$ cat config.mk
export PLATFORM = ihp-sg13g2
export DESIGN_NAME = reg_file
export DESIGN_NICKNAME = d
export VERILOG_FILES = /design/src/rtl/reg_file_pkg.sv /design/src/rtl/reg_wsel.sv /design/src/rtl/reg_file.sv
export SDC_FILE = /design/constraint.sdc
export NUM_CORES = 2
export LEC_CHECK = 0
export BUFFER_PORTS_ARGS = -buffer_cell sg13g2_buf_2
export CORE_ASPECT_RATIO = 0.7
export CORE_MARGIN = 20
export CORE_UTILIZATION = 35
export CTS_CLUSTER_DIAMETER = 80
export DETAILED_ROUTE_END_ITERATION = 10
export HOLD_SLACK_MARGIN = 0.02
export SYNTH_ARGS = -nofsm -noshare
export SYNTH_HDL_FRONTEND = slang
export SYNTH_HIERARCHICAL = 1
export SYNTH_SLANG_ARGS = --single-unit
$ cat constraint.sdc
create_clock -name clk -period 34 [get_ports clk]
set_input_delay 6.8 -clock clk [delete_from_list [all_inputs] [get_ports clk]]
set_output_delay 6.8 -clock clk [all_outputs]
set_load 0.02 [all_outputs]
$ cat src/rtl/reg_file_pkg.sv
// Shared constants for the MIPS register file: special register indices,
// instruction field positions and default widths.
package reg_file_pkg;

  localparam int DATA_W_DEF = 32;
  localparam int ADDR_W_DEF = 5;

  localparam int REG_ZERO = 0;
  localparam int REG_RA   = 31;

  localparam int RS_HI = 25;
  localparam int RS_LO = 21;
  localparam int RT_HI = 20;
  localparam int RT_LO = 16;
  localparam int RD_HI = 15;
  localparam int RD_LO = 11;

  localparam int FIELD_W = RS_HI - RS_LO + 1;

  // Register-index field whose top bit sits at position hi.
  function automatic logic [FIELD_W-1:0] reg_field(input logic [31:0] instr, input int hi);
    return instr[hi -: FIELD_W];
  endfunction

endpackage

$ cat src/rtl/reg_wsel.sv
// Write-back target select: picks the destination index and value for the
// single write port (link overrides both the rd/rt choice and the data).
module reg_wsel
  import reg_file_pkg::*;
#(
  parameter int DATA_W   = DATA_W_DEF,
  parameter int ADDR_W   = ADDR_W_DEF,
  parameter int LINK_REG = REG_RA
) (
  input  logic              link,
  input  logic              reg_dst,
  input  logic [ADDR_W-1:0] rt,
  input  logic [ADDR_W-1:0] rd,
  input  logic [31:0]       link_pc,
  input  logic [DATA_W-1:0] write_data,
  output logic [ADDR_W-1:0] waddr,
  output logic [DATA_W-1:0] wdata
);

  always_comb begin
    waddr = reg_dst ? rd : rt;
    wdata = write_data;
    if (link) begin
      waddr = ADDR_W'(LINK_REG);
      wdata = DATA_W'(link_pc);
    end
  end

endmodule

$ cat src/rtl/reg_file.sv
// Architectural register file: two combinational read ports, one clocked
// write-back port. Define REG_FILE_BYPASS_EN for same-cycle write-through reads.
module reg_file
  import reg_file_pkg::*;
#(
  parameter int DATA_W   = DATA_W_DEF,
  parameter int ADDR_W   = ADDR_W_DEF,
  parameter int LINK_REG = REG_RA
) (
  input  logic              clk,
  input  logic              rst,
  input  logic [31:0]       instruction,
  input  logic [31:0]       link_pc,
  input  logic              RegWrite,
  input  logic              RegDst,
  input  logic              Link,
  input  logic [DATA_W-1:0] WriteData,
  output logic [DATA_W-1:0] rdata1,
  output logic [DATA_W-1:0] rdata2,
  output logic [ADDR_W-1:0] waddr_dbg,
  output logic [31:0]       wcount
);

  localparam int NREG = 1 << ADDR_W;

  logic [ADDR_W-1:0] rs, rt, rd;
  logic [ADDR_W-1:0] waddr;
  logic [DATA_W-1:0] wdata;
  logic              commit;
  logic [DATA_W-1:0] regs [NREG];

  // Opcode, shamt and funct belong to the decoder, not to this block.
  logic unused_instr_bits;
  assign unused_instr_bits = ^{instruction[31:RS_HI+1], instruction[RD_LO-1:0]};

  assign rs = ADDR_W'(reg_field(instruction, RS_HI));
  assign rt = ADDR_W'(reg_field(instruction, RT_HI));
  assign rd = ADDR_W'(reg_field(instruction, RD_HI));

  reg_wsel #(
    .DATA_W   (DATA_W),
    .ADDR_W   (ADDR_W),
    .LINK_REG (LINK_REG)
  ) u_wsel (
    .link       (Link),
    .reg_dst    (RegDst),
    .rt         (rt),
    .rd         (rd),
    .link_pc    (link_pc),
    .write_data (WriteData),
    .waddr      (waddr),
    .wdata      (wdata)
  );

  // $0 is hard-wired: a write aimed at it never commits, so regs[0] stays 0.
  assign commit = RegWrite && (waddr != ADDR_W'(REG_ZERO));

  always_ff @(posedge clk or posedge rst) begin
    if (rst) begin
      for (int i = 0; i < NREG; i++) begin
        regs[i] <= '0;
      end
      waddr_dbg <= '0;
      wcount    <= '0;
    end else if (commit) begin
      regs[waddr] <= wdata;
      waddr_dbg   <= waddr;
      wcount      <= wcount + 32'd1;
    end
  end

  always_comb begin
    rdata1 = (rs == ADDR_W'(REG_ZERO)) ? '0 : regs[rs];
    rdata2 = (rt == ADDR_W'(REG_ZERO)) ? '0 : regs[rt];
`ifdef REG_FILE_BYPASS_EN
    // Forward the pending write; suppressed in reset since it will not land.
    if (commit && !rst && (rs == waddr)) rdata1 = wdata;
    if (commit && !rst && (rt == waddr)) rdata2 = wdata;
`endif
  end

endmodule

# Word-level counts from Yosys, hierarchy flattened

Index checks and enable logic that the tools add are counted.

Register bits: 1,061
Bits in writable memories: 0
Memories: 0
Bits in latches: 0
Bits in read-only memories: 0
Word-level logic and storage cells: 61
Input port bits: 101
Output and inout port bits: 101

Eq/ne operators: 0
Div/mod/pow operators: 0
Reduce and logical (&&, ||, !) cells: 5
Shift-type cells: 0
Bitwise logic cells: 3
Multiply operators: 0
Add/subtract/negate cells: 1
$lt $le $gt $ge: 4
Mux-type cells: 14

Operators by type and width:

| cell                                                                  | number |
|---|---|
| 1024-bit bitwise mux                                                  | 1 |
| 32-bit binary-select mux with 5-bit select                            | 2 |
| 32-bit two-way mux                                                    | 8 |
| 32-bit demux with 5-bit select                                        | 1 |
| 32-bit by 1-bit adder with 32-bit output (second input constant)      | 1 |
| 6-bit >= comparator (second input constant)                           | 3 |
| 5-bit NOT with 6-bit output                                           | 3 |
| 5-bit zero test                                                       | 2 |
| 5-bit two-way mux                                                     | 2 |
| 6-bit by 1-bit < comparator with 1-bit output (second input constant) | 1 |
| 5-bit nonzero test                                                    | 1 |
| 1-bit logical AND                                                     | 2 |

# Depth between registers and ports, before layout

Depth after elaboration: 8
Gate-level depth with buffers: 12

# Hierarchy

Netlist, hierarchy kept.

By module, submodules not included:

| module   | instances | area each (µm²) | cells an instance |
|---|---|---|---|
| reg_file | 1         | 100,827.6       | 3,775 |
| reg_wsel | 1         | 910.8           | 46 |

# Least setup slack after synthesis

No wires, ideal clock.

Kind: input port to output port
Start: input port instruction[21]
End: output port rdata1[18]
Data arrival time: 7.780 ns
Stages: 6
Setup slack: 19.420 ns
Required time: 27.200 ns
Cell sequence: buf_4 buf_2 mux4_1 mux4_1 inv_1 a221oi_1

Cells in the longest elaborated chain, start to end: 5
Elaborated cells between the ends (all ways): 6
Those cells by class: mux: 4; bitwise: 1; reduce/logical: 1

Ends and longest elaborated chain:

| what                                                  | line           | text |
|---|---|---|
| start, declared                                       | reg_file.sv:12 | `input logic [31:0] instruction,` |
| 5-bit NOT with 6-bit output (implied by the code)     | reg_file.sv:73 | `rdata1 = (rs == ADDR_W'(REG_ZERO)) ? '0 : regs[rs];` |
| 32-bit binary-select mux with 5-bit select            | reg_file.sv:73 |  |
| 32-bit two-way mux (implied by the code) (2 in a row) | reg_file.sv:73 |  |
| 32-bit two-way mux *                                  | reg_file.sv:73 |  |
| end, declared                                         | reg_file.sv:18 | `output logic [DATA_W-1:0] rdata1,` |

Mark *: on every way between the ends. The rest lies on a longest branch, timed or not. The select of a mux whose other input is x is not followed.

# Final worst setup path

Start: input port instruction[21]
End: output port rdata1[11]

Same word-level chain as after synthesis.

==> results by group <==
Clocking
  – H-tree Lvls: 5
  – Post_cts resized: 0
  – CTS tree: done
  – Total clock sinks: 1029
  – Clk slew on worst S/H paths: 0.02 ns
  – Clock tree buffer depth: 4
  – Num CTS Buffers: 180
  – Post-CTS Setup Inserts: 0
  – Latest clock arrival within the worst-skew pair: 0.42 ns
  – Post-CTS Hold Buffers: 0
  – CTS root buf: buf_16

Timing
  – Post-route minimum period: 17.45 ns
  – Actual slew at the worst max-slew pin: 1.12 ns
  – Fmax: 57.3 MHz
  – Hold_ws: 0.280 ns
  – Max-fanout violation count: 1
  – Setup TNS: 0 ns
  – Endpoints failing hold: 0
  – Final worst-path cycle share: 51.3%
  – Final setup fails: 0
  – Final Skew: 0.00529 ns
  – Relative slew margins: 55.4%
  – RSZ-0062 raised after global routing: no
  – Final Max Slew Viols: 0

Synthesis
  – Seq cells post-synth: 1029
  – Main area contributors after synthesis: dfrbpq_1 (50%), mux2_1 (21%), mux4_1 (18%)
  – Synth Instances: 3821
  – Synthesized cell area: 102000 sq um
  – Ys Warns: 4
  – Synth Flop Type: dfrbpq_1
  – Count of different cell masters after synthesis: 35
  – Post-synth net total: 3922
  – Synth top area share: 49.5%
  – Sequential area share after synthesis: 49.5%
  – Area leader, netlist: dfrbpq_1
  – Synthesized area per cell: 26.6 sq um

GRT
  – Largest net degree at the start of global routing: 17
  – Gr ovfl total: 0
  – Vias in the first global route: 38145
  – Global-route wire length before repair: 351000 um
  – Initial antenna violation count: 1
  – GRT Overall Usage: 9.31%

Floorplan
  – Die height: 491 um
  – Core outline area: 287000 sq um
  – Row count: 118
  – Initial Util: 35.4%
  – Die ar.: 336000 sq um
  – Die Wd: 684 um
  – Tap Count: 0
  – Top-level I/O count: 202

Critical path
  – Crit Path Max Fanout: 8
  – Buf/Inv on CP: 11
  – Worst path arrival time: 10.65 ns
  – Slowest stage delay, CP: 0.43 ns
  – Worst-path cell chain: buf_2 -> buf_1 -> buf_1 -> buf_1 -> buf_1 -> buf_1 -> buf_1 -> buf_1 -> buf_1 -> buf_1 -> mux4_1 -> mux4_1 -> nand2_1 -> nand2_1 -> buf_2
  – Crit path kind: primary input to output pin
  – Crit path capture type: output pin
  – Setup crit start kind: primary input
  – Delay-heaviest family, CP: buffers and inverters
  – Top cell by count, worst path: buf_1
  – Slowest-stage cell, CP: buf_1
  – CP required: 27.20 ns

Place
  – GP Congestion: 0.488
  – Post-DP HPWL: 185000 um
  – PortBufs: 184

Pwr
  – Worst VDD drop: 0.763 mV
  – Leakage: 11800 nW
  – PwrDens: 33.6 nW/um^2

Detailed routing
  – Vias: 35397
  – Metal4 routed WL: 6350 um
  – WL Metal3: 126000 um
  – Post-DRT Antenna Nets: 0
  – DR iter-0 viols: 2209
  – Avg WL per Cell: 56.9 um
  – DR pass1 iterations: 5
  – DRC: 0
  – Via density: 8.03
  – WL final: 251000 um
  – Metal2 Routed Length: 118000 um

Layout
  – # fillers: 16534
  – Area Overhead vs Synth: 9.43%
  – Layout cell share with drive strength beyond 1: 8.73%
  – Most common cell after layout, fill and taps aside: mux2_1
  – Layout Nets: 4501
  – Final Core Density: 38.8%
  – # diodes: 0
  – Most frequent cells in the layout: mux2_1 (1185), dfrbpq_1 (1029), buf_1 (697)

Flow run
  – Max Cap Viol: 0

Outcome
  – Status: finished with violations
  – Failing checks: fanout limit

Hold path
  – Hold Path Class: register to register
-- worst reg2reg max path, stage by stage (launching register included) --
cell and delay (ns):
dfrbpq_1 0.23, nand3_1 0.19, nor3_2 0.17, and4_1 0.31, buf_1 0.20, nand4_1 0.15
xnor2_1 0.12
-- sequential cells by signal, indices dropped and copies added, names as in the netlist --
| name | cells |
|---|---|
| wcount | 32 |
| waddr_dbg | 5 |
| regs | 992 |
-- logic make-up (layout without fill, tap and decap cells) --
group	count (synthesis)	after routing	share of synthesized area, %
buffers and inverters	510	1097	5.62
xor gates and xnor gates	32	32	0.457
DFF	1029	1029	49.5
AOI/OAI and AO/OA	261	261	2.80
muxes	1663	1663	38.9
and+or+nand+nor	326	326	2.67
-- per-layer routing --
layer | part of all wire [%] | vias up | GRT usage, %
Metal4 | 2.5 | 28 | 0.243
Metal2 | 47 | 17701 | 20.2
Metal5 | 0.22 | - | 0.0486
Metal3 | 50 | 720 | 17.0
Metal1 | - | 16948 | -
-- through the flow --
step / setup slack (ns) / instance area (sq um) / power [W] / cells
after floorplan: 9.77 / 102000 / 0.00251 / 3821
after global placement: 16.53 / 103000 / 0.00253 / 4218
after detailed placement: 16.52 / 103000 / 0.00254 / 4218
after CTS: 16.51 / 111000 / 0.00372 / 4408
after global routing: 16.33 / 111000 / 0.00383 / 4408
final: 16.55 / 111000 / 0.00374 / 4408
-- where the power goes --
group,switching (W),total [W],internal [W]
registers,0.000117,0.00206,0.00194
logic,0.000188,0.000473,0.000285
clock network,0.000404,0.00121,0.000795
-- cell type report --
cell class,instances,area (sq um),area share [%]
Sequential cell,1029,50400,45.3
Inverter,26,145,0.130
Multi-Input combinational cell,2282,45600,41.0
Clock buffer,186,8420,7.56
Clock inverter,4,25.4,0.0228
Timing Repair Buffer,881,6730,6.04
-- final timing paths --
check | startpoint | end | cells after the start | slack (ns)
setup reg to reg | wcount[2]$_DFFE_PP0P_ | wcount[30]$_DFFE_PP0P_ | 6 | 32.50
setup / recovery | instruction[21] | rdata1[11] | 15 | 16.55
min in group asynchronous | rst | regs[169]$_DFFE_PP0P_ | 2 | 6.76
hold / removal | wcount[31]$_DFFE_PP0P_ | wcount[31]$_DFFE_PP0P_ | 1 | 0.28
hold reg to reg | wcount[31]$_DFFE_PP0P_ | wcount[31]$_DFFE_PP0P_ | 1 | 0.28
max in group asynchronous | rst | regs[203]$_DFFE_PP0P_ | 11 | 25.14
-- synth_stat cells, drive strengths merged (8+ instances only) --
library cell  count
mux2           1192
dfrbpq         1029
buf             484
mux4            471
nand2           120
a22oi           107
nor2             69
o21ai            53
a221oi           50
a21oi            48
inv              26
nor2b            26
xnor2            25
nand3            23
nor3             18
nand2b           16
and2             15
or2              13
nand3b            8
nand4             8
(Power assumes the default switching activity.)
